`src/rtl/tone_synth_kbd.sv`:
```
// PS/2-keyboard-driven square-wave tone synthesiser with a runtime octave, PWM volume and mute.
// It sounds the last-pressed note until that key is released.
module tone_synth_kbd #(
  parameter int CLK_HZ  = 100_000_000,
  parameter int CNT_W   = 24,
  parameter int OCT_MIN = 2,
  parameter int OCT_MAX = 6,
  parameter int OCT_RST = 4,
  parameter int VOL_W   = 3,
  parameter int PWM_W   = 6
) (
  input  logic             clk,
  input  logic             reset,
  input  logic [7:0]       scan_code,
  input  logic             scan_valid,
  output logic             pwm_out,
  output logic             note_active,
  output logic [2:0]       cur_note,
  output logic [2:0]       octave,
  output logic [VOL_W-1:0] volume,
  output logic             muted,
  output logic [CNT_W-1:0] half_period
);

  localparam logic [2:0]       OCT_MIN_V = 3'(OCT_MIN);
  localparam logic [2:0]       OCT_MAX_V = 3'(OCT_MAX);
  localparam logic [2:0]       OCT_RST_V = 3'(OCT_RST);
  localparam logic [VOL_W-1:0] VOL_RST   = {1'b1, {(VOL_W-1){1'b0}}};
  localparam logic [VOL_W-1:0] VOL_MAX   = '1;

  // Half-periods of the lowest octave, rounded to the nearest clock.
  localparam logic [CNT_W-1:0] BASE_C = CNT_W'($rtoi(CLK_HZ / (2.0 * 65.406) + 0.5));
  localparam logic [CNT_W-1:0] BASE_D = CNT_W'($rtoi(CLK_HZ / (2.0 * 73.416) + 0.5));
  localparam logic [CNT_W-1:0] BASE_E = CNT_W'($rtoi(CLK_HZ / (2.0 * 82.407) + 0.5));
  localparam logic [CNT_W-1:0] BASE_F = CNT_W'($rtoi(CLK_HZ / (2.0 * 87.307) + 0.5));
  localparam logic [CNT_W-1:0] BASE_G = CNT_W'($rtoi(CLK_HZ / (2.0 * 97.999) + 0.5));
  localparam logic [CNT_W-1:0] BASE_A = CNT_W'($rtoi(CLK_HZ / (2.0 * 110.000) + 0.5));
  localparam logic [CNT_W-1:0] BASE_B = CNT_W'($rtoi(CLK_HZ / (2.0 * 123.471) + 0.5));

  typedef enum logic [1:0] {IDLE, BRK, EXT, EXTBRK} dec_state_t;

  dec_state_t       state, state_next;
  logic             make_evt, brk_evt;
  logic             is_note;
  logic [2:0]       key_note;
  logic             tab_held;
  logic             phase;
  logic [CNT_W-1:0] tone_cnt;
  logic [CNT_W-1:0] hp_reg;
  logic [PWM_W-1:0] carrier;
  logic             gate;

  function automatic logic [CNT_W-1:0] period_of(input logic [2:0] n, input logic [2:0] o);
    logic [CNT_W-1:0] b;
    case (n)
      3'd0:    b = BASE_C;
      3'd1:    b = BASE_D;
      3'd2:    b = BASE_E;
      3'd3:    b = BASE_F;
      3'd4:    b = BASE_G;
      3'd5:    b = BASE_A;
      default: b = BASE_B;
    endcase
    return b >> (o - OCT_MIN_V);
  endfunction

  always_ff @(posedge clk or negedge reset) begin
    if (!reset) state <= IDLE;
    else        state <= state_next;
  end

  always_comb begin
    state_next = state;
    make_evt   = 1'b0;
    brk_evt    = 1'b0;
    if (scan_valid) begin
      case (state)
        IDLE: begin
          if (scan_code == 8'hF0)      state_next = BRK;
          else if (scan_code == 8'hE0) state_next = EXT;
          else                         make_evt   = 1'b1;
        end
        BRK: begin
          brk_evt    = 1'b1;
          state_next = IDLE;
        end
        EXT:     state_next = (scan_code == 8'hF0) ? EXTBRK : IDLE;
        default: state_next = IDLE;
      endcase
    end
  end

  always_comb begin
    is_note  = 1'b1;
    key_note = 3'd0;
    case (scan_code)
      8'h23:   key_note = 3'd0;
      8'h2D:   key_note = 3'd1;
      8'h3A:   key_note = 3'd2;
      8'h2B:   key_note = 3'd3;
      8'h1B:   key_note = 3'd4;
      8'h4B:   key_note = 3'd5;
      8'h21:   key_note = 3'd6;
      default: is_note  = 1'b0;
    endcase
  end

  // The active half-period is reloaded only on a restart or a wrap, so octave changes land on a boundary.
  always_ff @(posedge clk or negedge reset) begin
    if (!reset) begin
      note_active <= 1'b0;
      cur_note    <= 3'd0;
      tone_cnt    <= '0;
      phase       <= 1'b0;
      hp_reg      <= '0;
    end else if (make_evt && is_note) begin
      note_active <= 1'b1;
      cur_note    <= key_note;
      tone_cnt    <= '0;
      phase       <= 1'b0;
      hp_reg      <= period_of(key_note, octave);
    end else if (brk_evt && is_note && note_active && key_note == cur_note) begin
      note_active <= 1'b0;
      cur_note    <= 3'd0;
      tone_cnt    <= '0;
      phase       <= 1'b0;
      hp_reg      <= '0;
    end else if (note_active) begin
      if (tone_cnt == hp_reg - CNT_W'(1)) begin
        tone_cnt <= '0;
        phase    <= ~phase;
        hp_reg   <= period_of(cur_note, octave);
      end else begin
        tone_cnt <= tone_cnt + CNT_W'(1);
      end
    end
  end

  always_ff @(posedge clk or negedge reset) begin
    if (!reset) begin
      octave   <= OCT_RST_V;
      volume   <= VOL_RST;
      muted    <= 1'b0;
      tab_held <= 1'b0;
    end else begin
      if (make_evt) begin
        case (scan_code)
          8'h55: if (octave < OCT_MAX_V) octave <= octave + 3'd1;
          8'h4E: if (octave > OCT_MIN_V) octave <= octave - 3'd1;
          8'h5B: if (volume != VOL_MAX) volume <= volume + VOL_W'(1);
          8'h54: if (volume != '0) volume <= volume - VOL_W'(1);
          8'h0D: begin
            if (!tab_held) muted <= ~muted;
            tab_held <= 1'b1;
          end
          default: ;
        endcase
      end
      if (brk_evt && scan_code == 8'h0D) tab_held <= 1'b0;
    end
  end

  assign gate        = carrier < {volume, {(PWM_W-VOL_W){1'b0}}};
  assign half_period = hp_reg;

  always_ff @(posedge clk or negedge reset) begin
    if (!reset) begin
      carrier <= '0;
      pwm_out <= 1'b0;
    end else begin
      carrier <= carrier + PWM_W'(1);
      pwm_out <= note_active & ~muted & phase & gate;
    end
  end

endmodule
```
`config.mk`:
```
export PLATFORM = ihp-sg13g2
export DESIGN_NAME = tone_synth_kbd
export DESIGN_NICKNAME = d
export VERILOG_FILES = /design/src/rtl/tone_synth_kbd.sv
export SDC_FILE = /design/constraint.sdc
export NUM_CORES = 1
export LEC_CHECK = 0
export ABC_AREA = 1
export BUFFER_PORTS_ARGS = -buffer_cell sg13g2_buf_4
export CORE_MARGIN = 30
export CORE_UTILIZATION = 62
export CTS_CLUSTER_SIZE = 5
export DETAILED_ROUTE_END_ITERATION = 8
export PLACE_DENSITY = 0.83
export SETUP_SLACK_MARGIN = 0.15
export SLEW_MARGIN = 20
export SYNTH_ARGS = -nofsm -noshare
export SYNTH_HDL_FRONTEND = slang
export SYNTH_SLANG_ARGS = --single-unit
export TNS_END_PERCENT = 30
```
`constraint.sdc`:
```
create_clock -name clk -period 2.7 [get_ports clk]
set_input_delay 0.135 -clock clk [delete_from_list [all_inputs] [get_ports clk]]
set_output_delay 0.135 -clock clk [all_outputs]
set_load 0.01 [all_outputs]
```
After elaboration in Yosys (flattened, before gate mapping)
Cells that the tools add are included.
Widths: inputs -> output; s select.
Storage, ports and cells
  register bits: 70
  output and inout bits: 36
  logic and storage cells: 132
Operators by class
  add/subtract/negate cells: 8
  $lt $le $gt $ge: 3
  equality and inequality tests: 34
  shifts and indexed selects: 2
  muxes and demuxes: 44
  bitwise gates (word level): 6
  reductions and logical operators: 23
Operators with widths (count)
  $mux 24: 13
  $pmux 20 s6: 2
  $shr 24x3->24: 2
  $eq 8x6->1 const B: 5
  $eq 8x7->1 const B: 5
  $add 24x1->24 const B: 1
  $eq 24x24->1: 1
  $sub 24x1->24 const B: 1
  $mux 3: 6
  $pmux 3 s6: 1
  $eq 8x8->1 const B: 2
  $mux 1: 16
  $eq 3x2->1 const B: 4
  $eq 3x3->1 const B: 4
  $pmux 3 s2: 2
  $reduce_bool 2->1: 5
  $reduce_bool 3->1: 3
  $eq 8x4->1 const B: 1
  $eq 8x5->1 const B: 1
  $ne 2x2->1 const B: 4
  $reduce_and 4->1: 2
  $reduce_or 7->1: 1
  $add 3x1->3 const B: 2
  $add 6x1->6 const B: 1
  other kinds (19): 35

Depth between registers and ports, before layout
Gate-level depths: netlist of run 1.
  depth after elaboration: 13
  mapped depth: 23

Least setup slack after synthesis of run 1
OpenSTA, ideal clock, no wires.
  path type: reg2reg
  start point: reg hp_reg[1], in the netlist half_period[1]
  end point: reg hp_reg[3], in the netlist half_period[3]
  setup time: 0.118 ns
  arrival time: 2.140 ns
  data required time: 2.582 ns
  slack: 0.442 ns
  stages on the path, launching flop included: 20
  cell sequence: dfrbpq_1 nor2_2 nand4_1 nor3_2 nand4_1 nor2_2 nand3_1 nor3_2 nand3_1 nor2_2 nand2_1 nand2_1 nand2_1 xnor2_1 nand3_1 buf_4 nand2_2 buf_8 nand2_2 nand2_2
Between the ends
  cells in the longest elaborated chain, start to end: 4
RTL lines
  from (decl): line 49  | logic [CNT_W-1:0] hp_reg;
  from (signal assigned): line 121  | hp_reg <= period_of(key_note, octave);
  from (signal assigned): line 132  | hp_reg <= period_of(cur_note, octave);
  $sub 24x1->24: line 129  | if (tone_cnt == hp_reg - CNT_W'(1)) begin
  $eq 24x24->1: line 129
  $reduce_bool 3->1 (no line)
  $reduce_and 2->1 (no line)
No other way between the ends.
A chain may end at the register's enable or synchronous reset.

Worst setup path in the final report of run 1
  start point: reg hp_reg[1], in the netlist half_period[1]
  end point: reg tone_cnt[19]
Between the ends
  cells in the longest elaborated chain, start to end: 6
RTL lines
  $sub 24x1->24: line 129
  $eq 24x24->1: line 129
  $mux 24: line 129
  $mux 24: line 128  | end else if (note_active) begin
  $mux 24: line 122  | end else if (brk_evt && is_note && note_active && key_note == cur_note) begin
  $mux 24: line 116  | end else if (make_evt && is_note) begin
  to (signal assigned): line 134  | tone_cnt <= tone_cnt + CNT_W'(1);
  to (decl): line 48  | logic [CNT_W-1:0] tone_cnt;
No other way between the ends. The select of a mux whose other input is x is not followed.

==> results of run 1 <==
==> power groups by stage <==
stage                     clock [W]  combinational (W)  sequential (W)
after detailed placement          0            0.00173         0.00182
after global routing       0.000817            0.00207         0.00183
final                      0.000761            0.00187         0.00181
after CTS                  0.000768            0.00176         0.00181
after floorplan                   0            0.00122         0.00177
after global placement            0            0.00164         0.00181
==> worst max-delay path by stage <==
stage                      end  slack (ns)           start
2_1_floorplan   half_period[3]        0.44  half_period[1]
3_3_place_gp   half_period[11]        0.25  half_period[1]
3_5_place_dp    half_period[2]        0.06  half_period[1]
4_1_cts                  phase        0.16  half_period[1]
5_1_grt           tone_cnt[19]       -0.14  half_period[1]
6_report          tone_cnt[19]        0.11  half_period[1]
==> cell usage in the layout (no fill, tap or decap), types with 14 or more instances in the layout <==
cell and count:
nor3_1 17, nor2_2 14, nand2_1 152, nand2_2 43, buf_8 20, inv_1 121, nor2_1 104, nand3_1 59
o21ai_1 69, buf_1 73, a21o_1 14, buf_4 45, dfrbpq_1 61, xnor2_1 25, a21oi_1 72, a22oi_1 16
==> through the flow <==
stage | utilization, % | setup slack (ns) | hold WS (ns) | cell area [µm²]
3_3_place_gp | 68.6 | 0.247 | 0.270 | 10900
2_1_floorplan | - | 0.442 | 0.232 | 10200
6_report | 73.3 | 0.114 | 0.0181 | 11700
3_5_place_dp | 68.6 | 0.0613 | 0.275 | 10900
4_1_cts | 71.8 | 0.160 | 0.0168 | 11400
5_1_grt | 73.3 | -0.137 | 0.00307 | 11700
==> per-layer routing <==
layer   vias to the layer above  routed length, µm  GRT usage (%)
Metal5                        -                 16              0
Metal4                        2               1700          0.223
Metal3                      360               9120           11.8
Metal2                     2854              12300           23.1
Metal1                     3097                  -              -
==> cell usage after synthesis (all sizes together), types with 4 or more instances <==
cell / instances / area share, %
o21ai: 69 / 6.2
a21o: 14 / 1.7
nand4: 12 / 1.3
a22oi: 16 / 1.7
nand2b: 12 / 1.1
nand2: 195 / 15
xnor2: 25 / 3.6
nor2b: 11 / 1.1
and2: 4 / 0.36
dfrbpq: 66 / 32
nand3b: 4 / 0.50
nor4: 5 / 0.53
mux2: 4 / 0.71
inv: 108 / 5.8
nor2: 118 / 8.9
a21oi: 72 / 6.4
nand3: 59 / 5.3
buf: 40 / 3.6
nor3: 29 / 3.4
==> cell type report <==
| class | instances | area, µm² | share of cell area (%) |
|---|---|---|---|
| multi-input cells | 655 | 6000 | 51.4 |
| repair buffers | 123 | 1350 | 11.6 |
| clock buffers | 17 | 392 | 3.36 |
| flip-flops and latches | 66 | 3240 | 27.8 |
| tie cells | 4 | 29.0 | 0.249 |
| inverters | 108 | 590 | 5.05 |
| clock inverters | 14 | 76.2 | 0.652 |
==> what timing repair did <==
action,CTS,global route
gates resized for setup,2,19
endpoints found under the setup margin,27,42
setup buffers,4,19
pin swaps,1,19
hold buffers,0,0
==> state kept, by name, summed over array words and instances, names as in the netlist <==
register	flops
muted	1
tab_held	1
octave	3
volume	3
pwm_out	1
phase	1
tone_cnt	24
carrier	6
cur_note	3
note_active	1
half_period	20
state	2
==> kinds of logic (layout without fill, tap and decap cells) <==
kind of cell              Yosys count  count (layout)  share of synthesized area (%)
and+or+nand+nor                   451             451                           37.9
other                               1               4                         0.0713
muxes                               4               4                          0.713
buffers and inverters             148             262                           9.38
DFF                                66              66                           31.8
AOI/OAI and AO/OA                 173             173                           16.3
xor gates and xnor gates           27              27                           3.85
==> impl_metrics.csv, run 1 <==
group,metric,value,unit
route,via_per_inst,6.40,
route,wirelength,23100,µm
placed_design,io_buffers,42,
critical_path,crit_buf_inv,2,
critical_path,worstPathArrival,2.79,ns
outcome,violations,"max-fanout violations",
placed_design,hpwl,18500,µm
timing,setup_violations,0,
clocking,h-tree-depth,4,
clocking,cts_buffer_depth,2,
critical_path,worstReg2RegStart,"half_period[1]",
logic_synthesis,syn_inst,870,
critical_path,slowest_delay,0.22,ns
power,swShare,35.8,%
cells_and_area,final_nets,986,
global_routing,grt_max_degree,17,
timing,worst_clock_skew,0.00658,ns
logic_synthesis,ys_warn_count,1,
power,power,0.00444,W
min_path,hp-class,"in -> async",
route,wire_per_inst,23.4,µm
critical_path,cp_num_cells,18,
floorplan,core-area,15900,µm²
floorplan,die_h,188,µm
logic_synthesis,ys.flop_type,"dfrbpq_1",
global_routing,grt_pass1_vias,5746,
floorplan,ioPinCount,47,
critical_path,r2r_cells,18,
clocking,cts_made_buffers,17,
clocking,cts-root-buf,"buf_4",
cells_and_area,drive_gt1_share,14.6,%
route,drc,0,
flow_run,drv_cap,0,
placed_design,dp.cells,933,
power,ir_drop,5960,µV
timing,fin_setup_tns,0,ns
critical_path,crit_path_cell_trace,"nor2_2 > nand4_1 > nor3_2 > nand4_1 > nor2_2 > nand3_1 > nor3_2 > nand3_1 > nor2_2 > nand3_1 > nand2_1 > nand2_2 > nor2_2 > nand3_1 > nand2_2 > buf_8 > buf_16 > nor3_2",
timing,slew_violations,0,
timing,fin_crit_sh,95.8,%
route,drtPass1Iterations,4,
placed_design,place_congestion,0.536,
power,pwr-share-comb,42.1,%
timing,rsz0062_at_grt,"yes",
power,leakage,339,nW
logic_synthesis,synthDistinctLibCells,31,
clocking,clock_latency,0.34,ns
timing,period_minus_slack,2.59,ns
cells_and_area,diodes,0,
timing,timing_worst_slew_pin_value,0.429,ns
global_routing,grt_pass1_wl,36200,µm
route,drtAntennaViolNets,0,
floorplan,start_util,63.9,%
power,p_int,0.00285,W
global_routing,antenna_found_initial,0,
logic_synthesis,ys_ff_latch,66,
power,cellPowerDensity,380,nW/µm²
critical_path,path_max_fanout,7,
global_routing,grt_use_total,8.45,%
cells_and_area,instances_no_fill,987,
critical_path,r2r_setup_slack,0.11,ns
power,power.switching,0.00159,W
critical_path,cp_top_family,"simple AND/OR/NAND/NOR gates",
floorplan,die_w,188,µm
critical_path,rr_endpoint,"tone_cnt[19]",
critical_path,startpoint_type,"flop",
power,power.share.clock,17.1,%
critical_path,crit_slowest_cell,"nand4_1",
timing,relSlewSlack,82.9,%
critical_path,critPathRequiredTime,2.90,ns
logic_synthesis,yosysSeqAreaShare,31.8,%
route,vias,6313,
route,drtIter0Drc,452,
timing,drv_fanout,1,
timing,fmax,387,MHz
cells_and_area,n_fill_cell,764,
timing,finalHoldViolCount,0,
floorplan,rows,33,
logic_synthesis,syn-cell-area,10200,µm²
cells_and_area,area_growth,14.8,%
outcome,status,"finished with violations",
floorplan,die_area,35400,µm²
critical_path,cp-end-kind,"flop",
clocking,clkTransAtPathRegs,0.03,ns
global_routing,overflow,0,
clocking,cts_sinks,66,
critical_path,worstSetupPathType,"reg -> reg",
clocking,tritoncts,"done",
floorplan,well_tap_count,0,
power,p_seq_share,40.7,%
logic_synthesis,syn_area_per_cell,11.7,µm²
No activity file was read; power rests on OpenSTA's default activity.
==> inputs of run 2 (changes only) <==
--- a/config.mk
+++ b/config.mk
@@ -8,10 +8,10 @@
 export ABC_AREA = 1
 export BUFFER_PORTS_ARGS = -buffer_cell sg13g2_buf_4
 export CORE_MARGIN = 30
-export CORE_UTILIZATION = 62
+export CORE_UTILIZATION = 52
 export CTS_CLUSTER_SIZE = 5
 export DETAILED_ROUTE_END_ITERATION = 8
-export PLACE_DENSITY = 0.83
+export PLACE_DENSITY = 0.71
 export SETUP_SLACK_MARGIN = 0.15
 export SLEW_MARGIN = 20
 export SYNTH_ARGS = -nofsm -noshare
==> run 2 against run 1 <==
  * The run still ends with max-fanout violations unresolved
  * Critical path depth grew 1
  * Via count shrank 2.8%
  * Fmax grew 8.2%
  * Routed wire length shrank 0.41%
  * Flip-flop and latch count is the same
  * First-iteration DRC count shrank 2.2%
  * Final cell count shrank 0.41%
  * Sequential power is essentially flat
  * Design area grew 2.2%
  * Clock power grew 67%
  * Critical path type unchanged
  * Critical endpoint is now phase
==> impl_metrics.csv, run 2 (synthesis results as in run 1) <==
group,metric,value,unit
outcome,status,"finished with violations",
outcome,violations,"max-fanout violations",
route,wirelength,23000,µm
timing,fin_setup_tns,0,ns
cells_and_area,area_growth,17.3,%
timing,finalHoldViolCount,0,
route,drtAntennaViolNets,0,
timing,relSlewSlack,81.6,%
global_routing,globalRoutemetal2Util,19.9,%
critical_path,startpoint_type,"flop",
route,drtPass1Iterations,4,
timing,setup_violations,0,
placed_design,hpwl,18700,µm
floorplan,well_tap_count,0,
clocking,postCtsHoldBufs,0,
critical_path,path_max_fanout,8,
timing,slew_violations,0,
critical_path,critPathRequiredTime,2.87,ns
critical_path,worstSetupPathType,"reg -> reg",
critical_path,crit_slowest_cell,"dfrbpq_2",
power,ir_drop,20800,µV
clocking,clock_latency,0.29,ns
placed_design,postPlaceCellArea,10900,µm²
route,drtIter0Drc,442,
critical_path,worstPathArrival,2.56,ns
floorplan,die_w,200,µm
global_routing,grt_max_degree,17,
global_routing,grt_pass1_vias,5879,
floorplan,start_util,53.7,%
route,via_per_inst,6.24,
global_routing,grt_pass1_wl,36500,µm
critical_path,cp-end-kind,"flop",
floorplan,die_h,200,µm
timing,fin_crit_sh,88.5,%
global_routing,grt_use_metal3,11.5,%
global_routing,antenna_found_initial,0,
timing,fmax,418,MHz
power,cellPowerDensity,413,nW/µm²
route,wire_per_inst,23.4,µm
floorplan,rows,36,
placed_design,dp.cells,936,
critical_path,slowest_delay,0.20,ns
min_path,hp-class,"in -> async",
clocking,cts_buffer_depth,2,
critical_path,crit_path_cell_trace,"nor2_2 > nand4_1 > nor3_2 > nand4_1 > nor2_2 > nand3_1 > nor3_2 > nand3_1 > buf_4 > nor2_2 > nand3_1 > nand2_1 > nand2_2 > nor2_2 > nand3_1 > buf_2 > buf_8 > nand2b_1 > nor2b_1",
power,leakage,505,nW
cells_and_area,drive_gt1_share,14.8,%
global_routing,grt_use_total,7.77,%
floorplan,die_area,40000,µm²
clocking,h-tree-depth,4,
clocking,cts-root-buf,"buf_8",
global_routing,metal4_usage,0.600,%
timing,period_minus_slack,2.39,ns
floorplan,core-area,18900,µm²
placed_design,place_congestion,0.533,
clocking,cts_sinks,66,
timing,drv_fanout,1,
route,drc,0,
clocking,cts_made_buffers,17,
flow_run,drv_cap,0,
floorplan,ioPinCount,47,
timing,rsz0062_at_grt,"yes",
cells_and_area,diodes,0,
clocking,tritoncts,"done",
global_routing,overflow,0,
placed_design,io_buffers,42,
clocking,clkTransAtPathRegs,0.03,ns
timing,timing_worst_slew_pin_value,0.460,ns
cells_and_area,top_register,"tone_cnt",
cells_and_area,fin_area,11900,µm²
global_routing,grt_most_used_layer,"Metal2",
cells_and_area,final_nets,982,
cells_and_area,instances_no_fill,983,
cells_and_area,layout_commonest_cell,"nand2_1",
cells_and_area,most-common-layout-cells,"152 x nand2_1, 121 x inv_1, 104 x nor2_1",
cells_and_area,largest_reg_flops,24,
timing,worst_clock_skew,0.00591,ns
route,vias,6135,
[run 2: where the power goes]
part	total (W)	internal, W	switching (W)
Combinational	0.00185	0.000756	0.00110
Sequential	0.00181	0.00164	0.000173
Clock	0.00127	0.000901	0.000366
Total	0.00493	0.00329	0.00164
[run 2: what timing repair did]
item / CTS / global route
setup endpoints to repair: 23 / 40
resized for setup: 0 / 20
pin swaps: 2 / 11
setup buffers: 3 / 13
[run 2: stage by stage]
step | util, % | total power, W | hold slack (ns) | worst slack (ns)
after floorplan | - | 0.00299 | 0.232 | 0.442
after global placement | 57.6 | 0.00348 | 0.270 | 0.201
after detailed placement | 57.6 | 0.00355 | 0.274 | 0.0615
after CTS | 62.1 | 0.00487 | 0.0620 | 0.192
after global routing | 63.0 | 0.00524 | 0.0506 | 0.136
final | 63.0 | 0.00493 | 0.0609 | 0.310
[run 2: worst paths after layout]
kind	from	end	slack, ns	cells past startpoint
hold / removal	reset	octave[1]	0.06	1
setup reg to reg	half_period[0]	phase	0.31	19
setup / recovery	half_period[0]	phase	0.31	19
hold reg to reg	carrier[2]	carrier[2]	0.28	2
max in group asynchronous	reset	half_period[10]	1.83	5
min in group clk	scan_valid	state[0]	0.08	3
[run 2: metal layers]
| metal | routed length (µm) | vias up |
|---|---|---|
| Metal1 | - | 3091 |
| Metal2 | 11900 | 2745 |
| Metal3 | 9540 | 293 |
| Metal4 | 1550 | 6 |
| Metal5 | 23 | - |
[run 2: final cells by class]
class,count,area (µm²)
fillers,1048,7000
multi-input cells,655,5990
flip-flops and latches,66,3240
repair buffers,119,1260
clock buffers,17,749
inverters,108,590
clock inverters,14,76.2
tie cells,4,29.0
[run 2: critical path: cells and delay by family (launching register included)]
family                 cells  cell delay (ns)
AND/OR/NAND/NOR           16             1.73
buffers and inverters      3             0.36
flip-flops                 1             0.20
==> inputs of run 3 (changes only) <==
--- a/config.mk
+++ b/config.mk
@@ -11,7 +11,7 @@
 export CORE_UTILIZATION = 52
 export CTS_CLUSTER_SIZE = 5
 export DETAILED_ROUTE_END_ITERATION = 8
-export PLACE_DENSITY = 0.71
+export PLACE_DENSITY = 0.79
 export SETUP_SLACK_MARGIN = 0.15
 export SLEW_MARGIN = 20
 export SYNTH_ARGS = -nofsm -noshare
==> run 3 against run 2 <==
  * Utilization increased by 0.72 points
  * The flow still finishes with violations (max-fanout violations)
  * Register-to-register slack got worse by 0.08 ns
  * Non-clock buffer count increased by 9
  * Power down 0.26%
  * Critical path type unchanged
  * Sequential power hardly changed
  * Highest routed layer unchanged
  * Final cell count grew 0.92%
  * Routed wire length decreased by 2.5%
  * Die area unchanged
  * Clock skew about the same
  * Hold slack got worse by 0.00053 ns
  * Fmax decreased by 3.3%
==> impl_metrics.csv, run 3 (synthesis results as in run 1) <==
group,metric,value,unit
power,cellPowerDensity,407,nW/µm²
clocking,cts_sinks,66,
critical_path,slowest_delay,0.20,ns
timing,fmax,404,MHz
route,routed-wl-metal3,9270,µm
power,leakage,500,nW
global_routing,grt_pass1_vias,5707,
floorplan,well_tap_count,0,
floorplan,die_h,200,µm
cells_and_area,layout_commonest_cell,"nand2_1",
cells_and_area,fin_area,12100,µm²
timing,period_minus_slack,2.47,ns
cells_and_area,fin_util,63.7,%
timing,fin_crit_sh,91.6,%
critical_path,startpoint_type,"flop",
cells_and_area,layout.area.seq,3240,µm²
clocking,cts_made_buffers,17,
route,metal4WireLength,1190,µm
route,wire_per_inst,22.6,µm
placed_design,place_congestion,0.510,
clocking,tritoncts,"done",
timing,relSlewSlack,87.2,%
timing,fin_setup_tns,0,ns
placed_design,hpwl,17400,µm
outcome,status,"finished with violations",
global_routing,grt_use_total,7.39,%
critical_path,cp-end-kind,"flop",
timing,slew_violations,0,
floorplan,core-area,18900,µm²
clocking,clock_latency,0.29,ns
timing,finalWorstSetupSlack,0.227,ns
timing,finalHoldViolCount,0,
outcome,violations,"max-fanout violations",
cells_and_area,area_growth,18.7,%
cells_and_area,final_nets,991,
critical_path,path_max_fanout,7,
timing,hold_ws,0.0604,ns
placed_design,postPlaceCellArea,10900,µm²
route,drtAntennaViolNets,0,
timing,setup_violations,0,
route,drtPass1Iterations,4,
critical_path,worstSetupPathType,"reg -> reg",
floorplan,start_util,53.7,%
placed_design,pre_cts_ws,0.148,ns
clocking,cts_buffer_depth,2,
global_routing,antenna_found_initial,0,
route,via_per_inst,6.10,
cells_and_area,most-common-layout-cells,"153 x nand2_1, 121 x inv_1, 105 x nor2_1",
critical_path,crit_slowest_cell,"nand4_1",
critical_path,worstPathArrival,2.64,ns
power,ir_drop,10500,µV
global_routing,grt_pass1_wl,35100,µm
timing,worst_clock_skew,0.00553,ns
route,wirelength_metal2,12000,µm
timing,rsz0062_at_grt,"no",
global_routing,overflow,0,
cells_and_area,diodes,0,
clocking,postCtsHoldBufs,0,
floorplan,die_w,200,µm
cells_and_area,largest_reg_flops,24,
route,drtIter0Drc,467,
cells_and_area,n_fill_cell,1017,
critical_path,crit_start,"half_period[0]",
clocking,h-tree-depth,4,
clocking,clkTransAtPathRegs,0.03,ns
critical_path,crit_path_cell_trace,"nor2_2 > nand4_1 > nor3_2 > nand4_1 > nor2_2 > nand3_1 > nor3_2 > buf_1 > nand4_1 > nand2_1 > nand2_1 > nand2_1 > nand2_2 > nor2_2 > nand3_1 > buf_4 > buf_1 > nand3_1 > nand2_2",
min_path,hp-class,"in -> async",
flow_run,drv_cap,0,
timing,drv_fanout,1,
route,drc,0,
cells_and_area,multiInputGateArea,5990,µm²
placed_design,io_buffers,42,
floorplan,ioPinCount,47,
floorplan,die_area,40000,µm²
clocking,cts-root-buf,"buf_8",
route,vias,6056,
cells_and_area,top_register,"tone_cnt",
critical_path,critPathRequiredTime,2.87,ns
timing,timing_worst_slew_pin_value,0.321,ns
floorplan,rows,36,
route,wirelength,22400,µm
cells_and_area,drive_gt1_share,14.6,%
global_routing,grt_max_degree,17,
critical_path,worstReg2RegStart,"half_period[0]",
-- run 3: critical path, delay by kind of cell (launching register included) --
kind,cells,cell delay (ns)
buffers and inverters,3,0.32
AND/OR/NAND/NOR,16,1.85
flip-flops,1,0.18
-- run 3: path summary, 6_finish.rpt --
path / to / slack (ns) / cells past startpoint
setup reg to reg: half_period[14] / 0.23 / 19
hold reg to reg: carrier[1] / 0.28 / 1
max in group asynchronous: half_period[10] / 1.87 / 4
hold / removal: volume[1] / 0.06 / 1
min in group clk: state[0] / 0.09 / 3
setup / recovery: half_period[14] / 0.23 / 19
-- run 3: through the flow --
stage | total power [W] | instances
after CTS | 0.00483 | 974
after global routing | 0.00522 | 992
final | 0.00492 | 992
after global placement | 0.00350 | 941
after detailed placement | 0.00353 | 941
after floorplan | 0.00299 | 873
-- run 3: routing by layer --
metal / up-vias / part of all wire [%] / GRT usage (%)
Metal4: 4 / 5.3 / 0.0556
Metal2: 2727 / 53 / 19.2
Metal5: - / 0.10 / 0
Metal3: 224 / 41 / 11.1
Metal1: 3101 / - / -
-- run 3: area by class of cell --
cell class / instances / area share [%]
flip-flops and latches: 66 / 26.8
multi-input cells: 655 / 49.6
repair buffers: 128 / 11.6
tie cells: 4 / 0.240
inverters: 108 / 4.88
clock inverters: 14 / 0.631
clock buffers: 17 / 6.21
-- run 3: repair_timing --
action                     CTS  global route
gates cloned                 0             0
gates resized for setup      0            29
pin swaps                    1            11
setup endpoints to repair   12            42
setup buffers                2            18
-- run 3: power breakdown --
part	total [W]	switching, W	internal [W]
clock	0.00127	0.000371	0.000900
combinational	0.00184	0.00108	0.000753
sequential	0.00181	0.000175	0.00164
